--- src/rtl/note_trigger_controller.sv ---
// Monophonic MIDI front end: parses channel note messages into a single-entry event
// register and sequences note_on/note_off pulses for one envelope generator.
module note_trigger_controller #(
    parameter logic [3:0] CHANNEL = 4'd0
) (
    input  logic       clk,
    input  logic       rst_b,
    input  logic [7:0] midi_byte,
    input  logic       midi_valid,
    output logic       midi_ready,
    input  logic       busy,
    output logic       note_on,
    output logic       note_off,
    output logic       gate,
    output logic [6:0] note_num,
    output logic [6:0] velocity,
    output logic [1:0] dbg_parse_state_o,
    output logic [2:0] dbg_ctrl_state_o
);

    // Handshake: a byte transfers on a rising edge where midi_valid && midi_ready;
    // midi_ready is low exactly while the event register holds an unconsumed event.

    typedef enum logic [1:0] {
        P_NO_STATUS = 2'd0,
        P_DATA1     = 2'd1,
        P_DATA2     = 2'd2
    } parse_e;

    typedef enum logic [2:0] {
        C_IDLE  = 3'd0,
        C_START = 3'd1,
        C_HELD  = 3'd2,
        C_STOP  = 3'd3,
        C_DRAIN = 3'd4
    } ctrl_e;

    parse_e     parse_q, parse_d;
    logic       stat_on_q, stat_on_d;
    logic [6:0] note_lat_q, note_lat_d;

    logic       evt_valid_q, evt_valid_d;
    logic       evt_on_q, evt_on_d;
    logic [6:0] evt_note_q, evt_note_d;
    logic [6:0] evt_vel_q, evt_vel_d;

    ctrl_e      ctrl_q, ctrl_d;
    logic       pend_valid_q, pend_valid_d;
    logic [6:0] pend_note_q, pend_note_d;
    logic [6:0] pend_vel_q, pend_vel_d;
    logic [6:0] note_num_q, note_num_d;
    logic [6:0] vel_q, vel_d;

    logic       accept;
    logic       is_note_status;
    logic       evt_take;

    assign accept         = midi_valid && midi_ready;
    assign is_note_status = (midi_byte[7:5] == 3'b100) && (midi_byte[3:0] == CHANNEL);

    // Byte parser with running status. Realtime bytes pass through without effect.
    always_comb begin
        parse_d    = parse_q;
        stat_on_d  = stat_on_q;
        note_lat_d = note_lat_q;
        evt_on_d   = evt_on_q;
        evt_note_d = evt_note_q;
        evt_vel_d  = evt_vel_q;
        evt_valid_d = evt_valid_q && !evt_take;
        if (accept) begin
            if (midi_byte[7]) begin
                if (midi_byte < 8'hF8) begin
                    if (is_note_status) begin
                        stat_on_d = midi_byte[4];
                        parse_d   = P_DATA1;
                    end else begin
                        stat_on_d = 1'b0;
                        parse_d   = P_NO_STATUS;
                    end
                end
            end else begin
                case (parse_q)
                    P_DATA1: begin
                        note_lat_d = midi_byte[6:0];
                        parse_d    = P_DATA2;
                    end
                    P_DATA2: begin
                        evt_valid_d = 1'b1;
                        evt_on_d    = stat_on_q && (midi_byte[6:0] != 7'd0);
                        evt_note_d  = note_lat_q;
                        evt_vel_d   = midi_byte[6:0];
                        parse_d     = P_DATA1;
                    end
                    default: parse_d = P_NO_STATUS;
                endcase
            end
        end
    end

    // Note controller. Pending holds the note waiting to be started.
    always_comb begin
        ctrl_d       = ctrl_q;
        pend_valid_d = pend_valid_q;
        pend_note_d  = pend_note_q;
        pend_vel_d   = pend_vel_q;
        note_num_d   = note_num_q;
        vel_d        = vel_q;
        evt_take     = 1'b0;
        case (ctrl_q)
            C_IDLE: begin
                if (evt_valid_q) begin
                    evt_take = 1'b1;
                    if (evt_on_q) begin
                        pend_valid_d = 1'b1;
                        pend_note_d  = evt_note_q;
                        pend_vel_d   = evt_vel_q;
                        ctrl_d       = busy ? C_DRAIN : C_START;
                    end
                end
            end
            C_START: begin
                pend_valid_d = 1'b0;
                ctrl_d       = C_HELD;
            end
            C_HELD: begin
                if (evt_valid_q) begin
                    evt_take = 1'b1;
                    if (evt_on_q) begin
                        pend_valid_d = 1'b1;
                        pend_note_d  = evt_note_q;
                        pend_vel_d   = evt_vel_q;
                        ctrl_d       = C_STOP;
                    end else if (evt_note_q == note_num_q) begin
                        pend_valid_d = 1'b0;
                        ctrl_d       = C_STOP;
                    end
                end
            end
            C_STOP: begin
                ctrl_d = pend_valid_q ? C_DRAIN : C_IDLE;
            end
            C_DRAIN: begin
                // An event in the same cycle as busy falling is applied first.
                if (evt_valid_q) begin
                    evt_take = 1'b1;
                    if (evt_on_q) begin
                        pend_valid_d = 1'b1;
                        pend_note_d  = evt_note_q;
                        pend_vel_d   = evt_vel_q;
                    end else if (evt_note_q == pend_note_q) begin
                        pend_valid_d = 1'b0;
                    end
                end
                if (!pend_valid_d) begin
                    ctrl_d = C_IDLE;
                end else if (!busy) begin
                    ctrl_d = C_START;
                end
            end
            default: ctrl_d = C_IDLE;
        endcase
        if (ctrl_d == C_START) begin
            note_num_d = pend_note_d;
            vel_d      = pend_vel_d;
        end
    end

    always_ff @(posedge clk) begin
        if (!rst_b) begin
            parse_q      <= P_NO_STATUS;
            stat_on_q    <= 1'b0;
            note_lat_q   <= 7'd0;
            evt_valid_q  <= 1'b0;
            evt_on_q     <= 1'b0;
            evt_note_q   <= 7'd0;
            evt_vel_q    <= 7'd0;
            ctrl_q       <= C_IDLE;
            pend_valid_q <= 1'b0;
            pend_note_q  <= 7'd0;
            pend_vel_q   <= 7'd0;
            note_num_q   <= 7'd0;
            vel_q        <= 7'd0;
        end else begin
            parse_q      <= parse_d;
            stat_on_q    <= stat_on_d;
            note_lat_q   <= note_lat_d;
            evt_valid_q  <= evt_valid_d;
            evt_on_q     <= evt_on_d;
            evt_note_q   <= evt_note_d;
            evt_vel_q    <= evt_vel_d;
            ctrl_q       <= ctrl_d;
            pend_valid_q <= pend_valid_d;
            pend_note_q  <= pend_note_d;
            pend_vel_q   <= pend_vel_d;
            note_num_q   <= note_num_d;
            vel_q        <= vel_d;
        end
    end

    assign midi_ready        = !evt_valid_q;
    assign note_on           = (ctrl_q == C_START);
    assign note_off          = (ctrl_q == C_STOP);
    assign gate              = (ctrl_q == C_START) || (ctrl_q == C_HELD);
    assign note_num          = note_num_q;
    assign velocity          = vel_q;
    assign dbg_parse_state_o = parse_q;
    assign dbg_ctrl_state_o  = ctrl_q;

endmodule

--- config.mk ---
export PLATFORM = ihp-sg13g2
export DESIGN_NAME = note_trigger_controller
export DESIGN_NICKNAME = d
export VERILOG_FILES = /design/src/rtl/note_trigger_controller.sv
export SDC_FILE = /design/constraint.sdc
export NUM_CORES = 1
export LEC_CHECK = 0
export CORE_ASPECT_RATIO = 1.4
export CORE_MARGIN = 25
export CORE_UTILIZATION = 30
export CTS_CLUSTER_SIZE = 5
export DETAILED_ROUTE_END_ITERATION = 10
export DONT_BUFFER_PORTS = 1
export PLACE_DENSITY_LB_ADDON = 0.1
export SLEW_MARGIN = 20
export SYNTH_ARGS = -nofsm -noshare
export SYNTH_HDL_FRONTEND = slang
export SYNTH_SLANG_ARGS = --single-unit
export TNS_END_PERCENT = 30
--- constraint.sdc ---
create_clock -name clk -period 1.73 [get_ports clk]
set_clock_uncertainty 0.15 [all_clocks]
set_input_delay 0.0865 -clock clk [delete_from_list [all_inputs] [get_ports clk]]
set_output_delay 0.0865 -clock clk [all_outputs]
set_load 0.05 [all_outputs]
==> run_results.csv, run 1 <==
group,metric,value,unit
logic_synthesis,syn_area_per_cell,17.8,sq um
power_and_ir_drop,power_frac_seq,0.481,
logic_synthesis,synthTopCellsByArea,"dfrbpq_1, a21oi_1, nand2b_1, nand2_1, mux2_1",
sta,tns,0,ps
global_routing,grt_pass1_vias,2372,
die,pin_count,35,
cts,root_buffer,"buf_8",
placed_design,portBuffers,0,
job,drv_cap,0,
route,vias,2115,
sta,worstMarginPinSlew,308,ps
cells_and_area,area_growth,30.4,%
power_and_ir_drop,p_comb_frac,0.018,
placed_design,dpl.hpwl,7370,um
sta,relSlewSlack,0.877,
cts,clk_latency,290,ps
sta,finalCritPeriodShare,0.903,
cts,numCtsBuffers,17,
status,status,"complete, but fails checks",
logic_synthesis,synth_area,5110,sq um
route,ant_nets,0,
worst_setup_path,critical_path_arrival,1590,ps
worst_setup_path,worst_ep_required_time,1760,ps
power_and_ir_drop,power_density,569,nW/um^2
logic_synthesis,ys_seq_elements,58,
power_and_ir_drop,p_int,3.24,mW
hold_path,hold_class,"input port to flip-flop",
cts,cts.sinks,58,
global_routing,grt_max_degree,18,
cts,path_clk_slew,30,ps
route,drtIter0Drc,80,
global_routing,track_usage,0.0434,
cells_and_area,diodes,0,
cts,cts.path.max_buffers,2,
power_and_ir_drop,power.leakage,650,nW
route,wl_per_cell,24.0,um
sta,fmax,640,MHz
worst_setup_path,worstSetupPathType,"input port to flip-flop",
worst_setup_path,startpoint_type,"input port",
die,num_rows,40,
power_and_ir_drop,clkPwrFrac,0.501,
cts,h-tree-depth,4,
die,num_tap_cells,0,
power_and_ir_drop,total_power,3.79,mW
worst_setup_path,cp_cell_sequence,"dlygate4sd3_1 -> buf_1 -> buf_2 -> inv_1 -> buf_2 -> buf_1 -> a21oi_1 -> mux2_2",
cells_and_area,fillers,1046,
logic_synthesis,ys_types,29,
route,first_pass_iters,4,
cells_and_area,seq_area,2840,sq um
cts,cts_setup_buffers,0,
worst_setup_path,endpoint_kind,"flip-flop",
sta,hold_viol,0,
logic_synthesis,ys_seq_area_frac,0.556,
die,die_w,160,um
sta,rsz0062_at_grt,"false",
placed_design,place_congestion,0.481,
logic_synthesis,ys_warn_count,1,
worst_setup_path,critPathSlowestCell,"dlygate4sd3_1",
logic_synthesis,netlist_instances,287,
sta,whs,26.8,ps
power_and_ir_drop,switchingPower,0.556,mW
sta,final_max_slew_viol_count,0,
worst_setup_path,crit_fanout,8,
power_and_ir_drop,power_switching_share,0.146,
worst_setup_path,max_stage_delay,400,ps
route,drc,0,
die,initial_core_util,0.309,
global_routing,grt_overflow,0,
die,die_area,32800,sq um
sta,period_minus_slack,1560,ps
cells_and_area,nets,408,
cts,cts_tree,"built",
logic_synthesis,synth_top_area_share,0.556,
status,violations,"fanout limit",
logic_synthesis,synth.largest_area_cell,"dfrbpq_1",
route,wirelength,9610,um
power_and_ir_drop,ir_drop,5820,uV
die,die-height,204,um
cells_and_area,multi_input_area,2040,sq um
sta,drv_fanout,1,
die,core,16500,sq um
route,viasPerCell,5.29,
global_routing,grt_pass1_wl,15300,um
sta,finalSetupViolCount,0,
cells_and_area,drive_above_1_share,0.0725,
global_routing,antenna_found_initial,0,
==> worst paths after layout <==
kind | startpoint | endpoint | slack [ps] | cells after the start
worst min-delay path | midi_byte[3] | dbg_parse_state_o[0] | 30 | 4
worst max register to register | evt_note_q[1] | velocity[0] | 170 | 7
worst max-delay path | rst_b | velocity[1] | 170 | 8
worst min register to register | note_lat_q[0] | evt_note_q[0] | 140 | 2
==> power by group through the flow <==
stage / Clock (mW) / Sequential (mW) / Combinational, mW
3_5_place_dp: 0 / 1.84 / 0.0430
4_1_cts: 1.94 / 1.82 / 0.0684
5_1_grt: 2.00 / 1.82 / 0.0793
2_1_floorplan: 0 / 1.84 / 0.0335
3_3_place_gp: 0 / 1.84 / 0.0432
6_report: 1.90 / 1.82 / 0.0699
==> placed cells by master, fill, tap and decap left out, types with 7 or more instances in the layout <==
cell type	n
nand2_1	37
and2_1	15
buf_1	30
xor2_1	11
dfrbpq_1	58
buf_16	16
nor2_1	7
o21ai_1	8
nand2b_1	40
inv_1	15
tiehi	58
a21oi_1	45
dlygate4sd3_1	13
mux2_1	13
==> metrics by stage <==
| step | setup slack (ps) | util | area (sq um) | instances |
|---|---|---|---|---|
| global placement | 217 | 0.342 | 5660 | 362 |
| floorplan | 211 | - | 5530 | 344 |
| detailed placement | 160 | 0.342 | 5660 | 362 |
| global route | 25.4 | 0.403 | 6670 | 400 |
| finish | 168 | 0.403 | 6670 | 400 |
| CTS | 149 | 0.402 | 6660 | 398 |
==> logic make-up after synthesis <==
family / count (synthesis) / synth area share
AOI/OAI and AO/OA: 56 / 0.101
xor gates and xnor gates: 15 / 0.0426
buffers and inverters: 26 / 0.0440
DFF: 58 / 0.556
muxes: 15 / 0.0539
other: 1 / 0.00142
and+or+nand+nor: 116 / 0.201
==> layout make-up <==
class                           instances  area share
Clock buffer                           17       0.112
Clock inverter                          6     0.00490
Inverter                                9     0.00734
Multi-Input combinational cell        202       0.306
Sequential cell                        58       0.426
Tie cell                               58      0.0631
Timing Repair Buffer                   50      0.0805
==> state kept, by name, summed over array words and instances (netlist names), 2 cells and up <==
name	flops
evt_note_q	7
evt_vel_q	7
note_lat_q	7
note_num	7
pend_note_q	7
pend_vel_q	7
velocity	7
dbg_ctrl_state_o	3
dbg_parse_state_o	2
==> Yosys cell counts <==
| cell type | count |
|---|---|
| dfrbpq_1 | 58 |
| a21oi_1 | 45 |
| nand2b_1 | 40 |
| nand2_1 | 37 |
| and2_1 | 15 |
| mux2_1 | 13 |
| buf_1 | 11 |
| xor2_1 | 11 |
| inv_1 | 9 |
| o21ai_1 | 8 |
| nor2_1 | 7 |
| buf_2 | 4 |
| xnor2_1 | 4 |
| nand4_1 | 3 |
| nor3_1 | 3 |
| nor4_1 | 3 |
| and4_1 | 2 |
| mux2_2 | 2 |
| nor4_2 | 2 |
| a21o_1 | 1 |
| a21oi_2 | 1 |
| a22oi_1 | 1 |
| buf_16 | 1 |
| buf_4 | 1 |
| nand3_1 | 1 |
| nand3b_1 | 1 |
| nor2b_1 | 1 |
| or4_1 | 1 |
| tiehi | 1 |
==> worst max-delay path: cells and delay by family <==
family | cells | cell delay (ps)
buf+inv | 6 | 1210
compound gates | 1 | 140
mux | 1 | 140
==> layer usage <==
metal	wire, um	vias to the layer above	global-route usage	share of wire
Metal3	4270	10	0.0696	0.44
Metal2	5270	933	0.108	0.55
Metal1	-	1172	-	-
Metal4	63	0	0	0.0066
Metal5	0	-	0	0
==> timing repair <==
item	in CTS	in global routing
hold endpoints to repair	38	0
hold buffers	13	0
setup endpoints to repair	0	8
resized for setup	0	1
No activity file was read; power rests on OpenSTA's default activity.
==> run 2: changes to the inputs <==
--- a/config.mk
+++ b/config.mk
@@ -11,6 +11,7 @@
 export CTS_CLUSTER_SIZE = 5
 export DETAILED_ROUTE_END_ITERATION = 10
 export DONT_BUFFER_PORTS = 1
+export HOLD_SLACK_MARGIN = 0.08
 export PLACE_DENSITY_LB_ADDON = 0.1
 export SLEW_MARGIN = 20
 export SYNTH_ARGS = -nofsm -noshare
==> constraint.sdc (replaced) <==
create_clock -name clk -period 1.67 [get_ports clk]
set_clock_uncertainty 0.15 [all_clocks]
set_input_delay 0.0835 -clock clk [delete_from_list [all_inputs] [get_ports clk]]
set_output_delay 0.0835 -clock clk [all_outputs]
set_load 0.05 [all_outputs]
==> run 2 against run 1 <==
  * The flow still finishes with violations (fanout limit)
  * Cell area hardly changed
  * Wire length increased by 1.8%
  * Critical path depth fell by 2
  * Combinational power rose by 6.4%
  * Sequential power grew 4%
  * Clock power is 3% higher
  * Via count up 0.24%
  * Critical path type is now flip-flop to flip-flop
  * Largest cell class unchanged
==> run_results.csv, run 2 (synthesis gave the netlist of run 1 again) <==
group,metric,value,unit
status,status,"complete, but fails checks",
status,violations,"fanout limit",
job,drv_cap,0,
die,die_w,160,um
route,vias,2120,
sta,fmax,636,MHz
worst_setup_path,worstSetupPathType,"flip-flop to flip-flop",
placed_design,dp.cells,366,
power_and_ir_drop,power_density,588,nW/um^2
cts,root_buffer,"buf_8",
sta,period_minus_slack,1570,ps
worst_setup_path,worst_ep_required_time,1690,ps
cts,numCtsBuffers,17,
sta,tns,0,ps
die,pin_count,35,
global_routing,grt_pass1_vias,2330,
global_routing,grt_max_degree,18,
cells_and_area,mostFrequentLayoutCells,"dfrbpq_1, tiehi, a21oi_1",
cts,h-tree-depth,4,
die,num_rows,40,
sta,drv_fanout,1,
sta,finalCritPeriodShare,0.941,
sta,whs,145,ps
placed_design,portBuffers,0,
sta,finalSetupViolCount,0,
power_and_ir_drop,ir_drop,16800,uV
sta,worstMarginPinSlew,472,ps
cells_and_area,area_growth,30.4,%
cells_and_area,nets,413,
sta,final_max_slew_viol_count,0,
cts,clk_latency,290,ps
die,num_tap_cells,0,
placed_design,dpl.hpwl,7480,um
power_and_ir_drop,power.leakage,648,nW
cts,cts.sinks,58,
global_routing,track_usage,0.0430,
route,first_pass_iters,4,
global_routing,grt_overflow,0,
worst_setup_path,endpoint_kind,"flip-flop",
die,die_area,32800,sq um
sta,relSlewSlack,0.812,
cells_and_area,diodes,0,
global_routing,grt_pass1_wl,15200,um
route,drc,0,
die,die-height,204,um
global_routing,antenna_found_initial,0,
cts,path_clk_slew,30,ps
die,core,16500,sq um
placed_design,place_congestion,0.482,
hold_path,hold_class,"flip-flop to flip-flop",
placed_design,pre_cts_ws,109,ps
worst_setup_path,startpoint_type,"flip-flop",
route,wl_per_cell,24.1,um
worst_setup_path,critical_path_arrival,1590,ps
cells_and_area,final_util,0.403,
route,ant_nets,0,
cts,cts_setup_buffers,0,
sta,rsz0062_at_grt,"false",
power_and_ir_drop,total_power,3.92,mW
route,drtIter0Drc,99,
die,initial_core_util,0.309,
cts,cts.path.max_buffers,2,
route,wirelength,9780,um
sta,setup_slack,98.0,ps
cts,cts_tree,"built",
sta,hold_viol,0,
route,viasPerCell,5.23,
cells_and_area,finalNonFillerCells,405,
cells_and_area,drive_above_1_share,0.0667,
worst_setup_path,crit_fanout,4,
cells_and_area,post-route-cell-area,6670,sq um
placed_design,placed_cell_area,5640,sq um
-- run 2: cell types whose count changed in the layout (fill, tap and decap cells not counted) --
| cell | delta |
|---|---|
| buf_1 | +6 |
| buf_2 | +1 |
| dlygate4sd3_1 | +1 |
| buf_8 | -3 |
-- run 2: worst paths after layout --
| path | start | to | slack [ps] | cells past startpoint |
|---|---|---|---|---|
| worst min-delay path | note_lat_q[1] | evt_note_q[1] | 140 | 2 |
| worst min register to register | note_lat_q[1] | evt_note_q[1] | 140 | 2 |
| worst max-delay path | dbg_parse_state_o[1] | evt_note_q[2] | 100 | 6 |
| worst max register to register | dbg_parse_state_o[1] | evt_note_q[2] | 100 | 6 |
-- run 2: repair_timing --
item                                    4_1_cts  5_1_grt
endpoints found under the setup margin        0       13
hold buffers                                 14        0
hold endpoints to repair                     43        0
gates resized for setup                       0        3
-- run 2: area by class of cell --
type	instances	area (sq um)
Fill cell	1047	9880
Timing Repair Buffer	55	535
Inverter	9	49.0
Clock inverter	6	32.7
Multi-Input combinational cell	202	2040
Tie cell	58	421
Clock buffer	17	749
Sequential cell	58	2840
-- run 2: where the power goes --
part | total, mW | switching, mW | internal (mW)
sequential | 1.89 | 0.00207 | 1.89
combinational | 0.0744 | 0.0481 | 0.0263
clock | 1.96 | 0.519 | 1.44
total | 3.92 | 0.570 | 3.35
-- run 2: critical path, cell delays in order (launching register included) --
cell and delay (ps):
dfrbpq_1 190, nor2b_1 130, and4_1 240, dlygate4sd3_1 470
buf_1 130, nand2b_1 80, a21oi_1 60
-- run 2: per-layer routing --
metal   vias to the layer above  global-route usage  routed length [um]
Metal2                      913               0.109                5540
Metal5                        -                   0                   0
Metal1                     1189                   -                   -
Metal3                       18              0.0678                4160
Metal4                        0                   0                  86
==> run 3: changes to the inputs <==
--- a/config.mk
+++ b/config.mk
@@ -8,6 +8,7 @@
 export CORE_ASPECT_RATIO = 1.4
 export CORE_MARGIN = 25
 export CORE_UTILIZATION = 30
+export CTS_BUF_LIST = sg13g2_buf_4 sg13g2_buf_8
 export CTS_CLUSTER_SIZE = 5
 export DETAILED_ROUTE_END_ITERATION = 10
 export DONT_BUFFER_PORTS = 1
==> run 3 against run 2 <==
  * Cell area decreased by 5.5%
  * Worst hold slack got worse by 44 ps
  * Largest cell class unchanged
  * Highest routed layer unchanged
  * First-iteration DRC count decreased by 20%
  * Die area unchanged
  * Critical path depth increased by 2
  * The run still ends with fanout limit unresolved
  * Utilization decreased by 2.2 points
==> run_results.csv, run 3 (synthesis gave the netlist of run 1 again) <==
group,metric,value,unit
cts,clk_latency,220,ps
status,violations,"fanout limit",
sta,whs,100,ps
worst_setup_path,worst_ep_required_time,1630,ps
cells_and_area,fillers,1075,
placed_design,dpl.hpwl,7480,um
route,first_pass_iters,4,
power_and_ir_drop,ir_drop,11300,uV
power_and_ir_drop,power_density,495,nW/um^2
cts,numCtsBuffers,17,
cts,cts_setup_buffers,0,
worst_setup_path,timing.rr.start,"evt_note_q[4]",
worst_setup_path,crit_fanout,8,
placed_design,portBuffers,0,
power_and_ir_drop,switchingPower,0.452,mW
cells_and_area,post-route-cell-area,6300,sq um
worst_setup_path,startpoint_type,"input port",
sta,final_max_slew_viol_count,0,
job,drv_cap,0,
route,ant_nets,0,
global_routing,grt_overflow,0,
sta,finalCritPeriodShare,0.935,
cells_and_area,diodes,0,
sta,setup_slack,109,ps
cts,h-tree-depth,4,
cells_and_area,mostFrequentLayoutCells,"dfrbpq_1, tiehi, a21oi_1",
cts,path_clk_slew,30,ps
status,status,"complete, but fails checks",
worst_setup_path,cp_cell_sequence,"dlygate4sd3_1 -> buf_2 -> buf_2 -> inv_1 -> buf_1 -> buf_1 -> a21oi_1 -> mux2_1",
cells_and_area,drive_above_1_share,0.0695,
cells_and_area,multi_input_area,2050,sq um
power_and_ir_drop,clkPwrFrac,0.370,
route,wl_per_cell,24.0,um
power_and_ir_drop,power.leakage,659,nW
worst_setup_path,r2r_setup_slack,170,ps
sta,finalSetupViolCount,0,
worst_setup_path,critPathSlowestCell,"dlygate4sd3_1",
power_and_ir_drop,p_int,2.66,mW
sta,rsz0062_at_grt,"false",
global_routing,grt_max_degree,18,
cts,root_buffer,"buf_8",
die,die-height,204,um
sta,worstMarginPinSlew,308,ps
cts,cts.path.max_buffers,2,
global_routing,antenna_found_initial,0,
die,num_tap_cells,0,
route,drtIter0Drc,79,
route,drc,0,
cts,cts_tree,"built",
cells_and_area,area_growth,23.2,%
sta,drv_fanout,1,
die,die_w,160,um
global_routing,grt_pass1_vias,2291,
sta,period_minus_slack,1560,ps
hold_path,hold_start,"midi_byte[4]",
placed_design,placed_cell_area,5640,sq um
worst_setup_path,critPathBufInv,6,
route,vias,2121,
die,die_area,32800,sq um
power_and_ir_drop,power_switching_share,0.145,
route,viasPerCell,5.26,
cells_and_area,seq_area,2840,sq um
global_routing,track_usage,0.0427,
worst_setup_path,path_delay_family,"buffers and inverters",
cells_and_area,nets,411,
sta,relSlewSlack,0.877,
route,wirelength,9670,um
worst_setup_path,crit_start,"rst_b",
die,num_rows,40,
worst_setup_path,critical_path_arrival,1520,ps
worst_setup_path,endpoint_kind,"flip-flop",
hold_path,hold_class,"input port to flip-flop",
die,initial_core_util,0.309,
placed_design,place_congestion,0.482,
die,core,16500,sq um
worst_setup_path,worstSetupPathType,"input port to flip-flop",
sta,fmax,640,MHz
placed_design,pre_cts_ws,109,ps
die,pin_count,35,
power_and_ir_drop,p_comb_frac,0.024,
power_and_ir_drop,power_frac_seq,0.607,
sta,tns,0,ps
cts,cts.sinks,58,
global_routing,grt_pass1_wl,14900,um
sta,hold_viol,0,
worst_setup_path,max_stage_delay,400,ps
## run 3: power groups by stage
stage	registers (mW)	clock network, mW	logic [mW]
global route	1.89	1.25	0.0839
detailed placement	1.91	0	0.0450
CTS	1.89	1.18	0.0715
floorplan	1.91	0	0.0347
finish	1.89	1.15	0.0742
global placement	1.91	0	0.0450
## run 3: repair_timing
item | CTS | global route
endpoints found under the setup margin | 0 | 39
endpoints found under the hold margin | 42 | 0
resized for setup | 0 | 4
hold buffers | 12 | 0
## run 3: final timing paths
check / end / cells past startpoint
setup / recovery: note_num[5] / 8
hold / removal: dbg_parse_state_o[0] / 4
setup reg to reg: note_num[4] / 6
hold reg to reg: evt_note_q[1] / 2
## run 3: cell type report
cell class                      instances  share of cell area
Multi-Input combinational cell        202               0.326
Sequential cell                        58               0.451
Inverter                                9             0.00778
Tie cell                               58              0.0668
Clock buffer                           17              0.0637
Timing Repair Buffer                   53              0.0798
Clock inverter                          6             0.00518
## run 3: metrics by stage
step                      instances   util  total power, mW
final                           403  0.381             3.12
after global routing            403  0.381             3.22
after CTS                       401  0.379             3.14
after detailed placement        366  0.341             1.95
after global placement          366  0.341             1.95
after floorplan                 344      -             1.94
## run 3: worst min-delay path: cells and delay by family
kind,cells,cell delay [ps]
AO/OA/AOI/OAI,1,110
AND/OR/NAND/NOR,3,240
## run 3: metal layers
metal,wire [um],GRT usage,vias to the layer above
Metal1,-,-,1180
Metal5,0,0,-
Metal4,81,0,0
Metal2,5460,0.110,930
Metal3,4120,0.0662,11
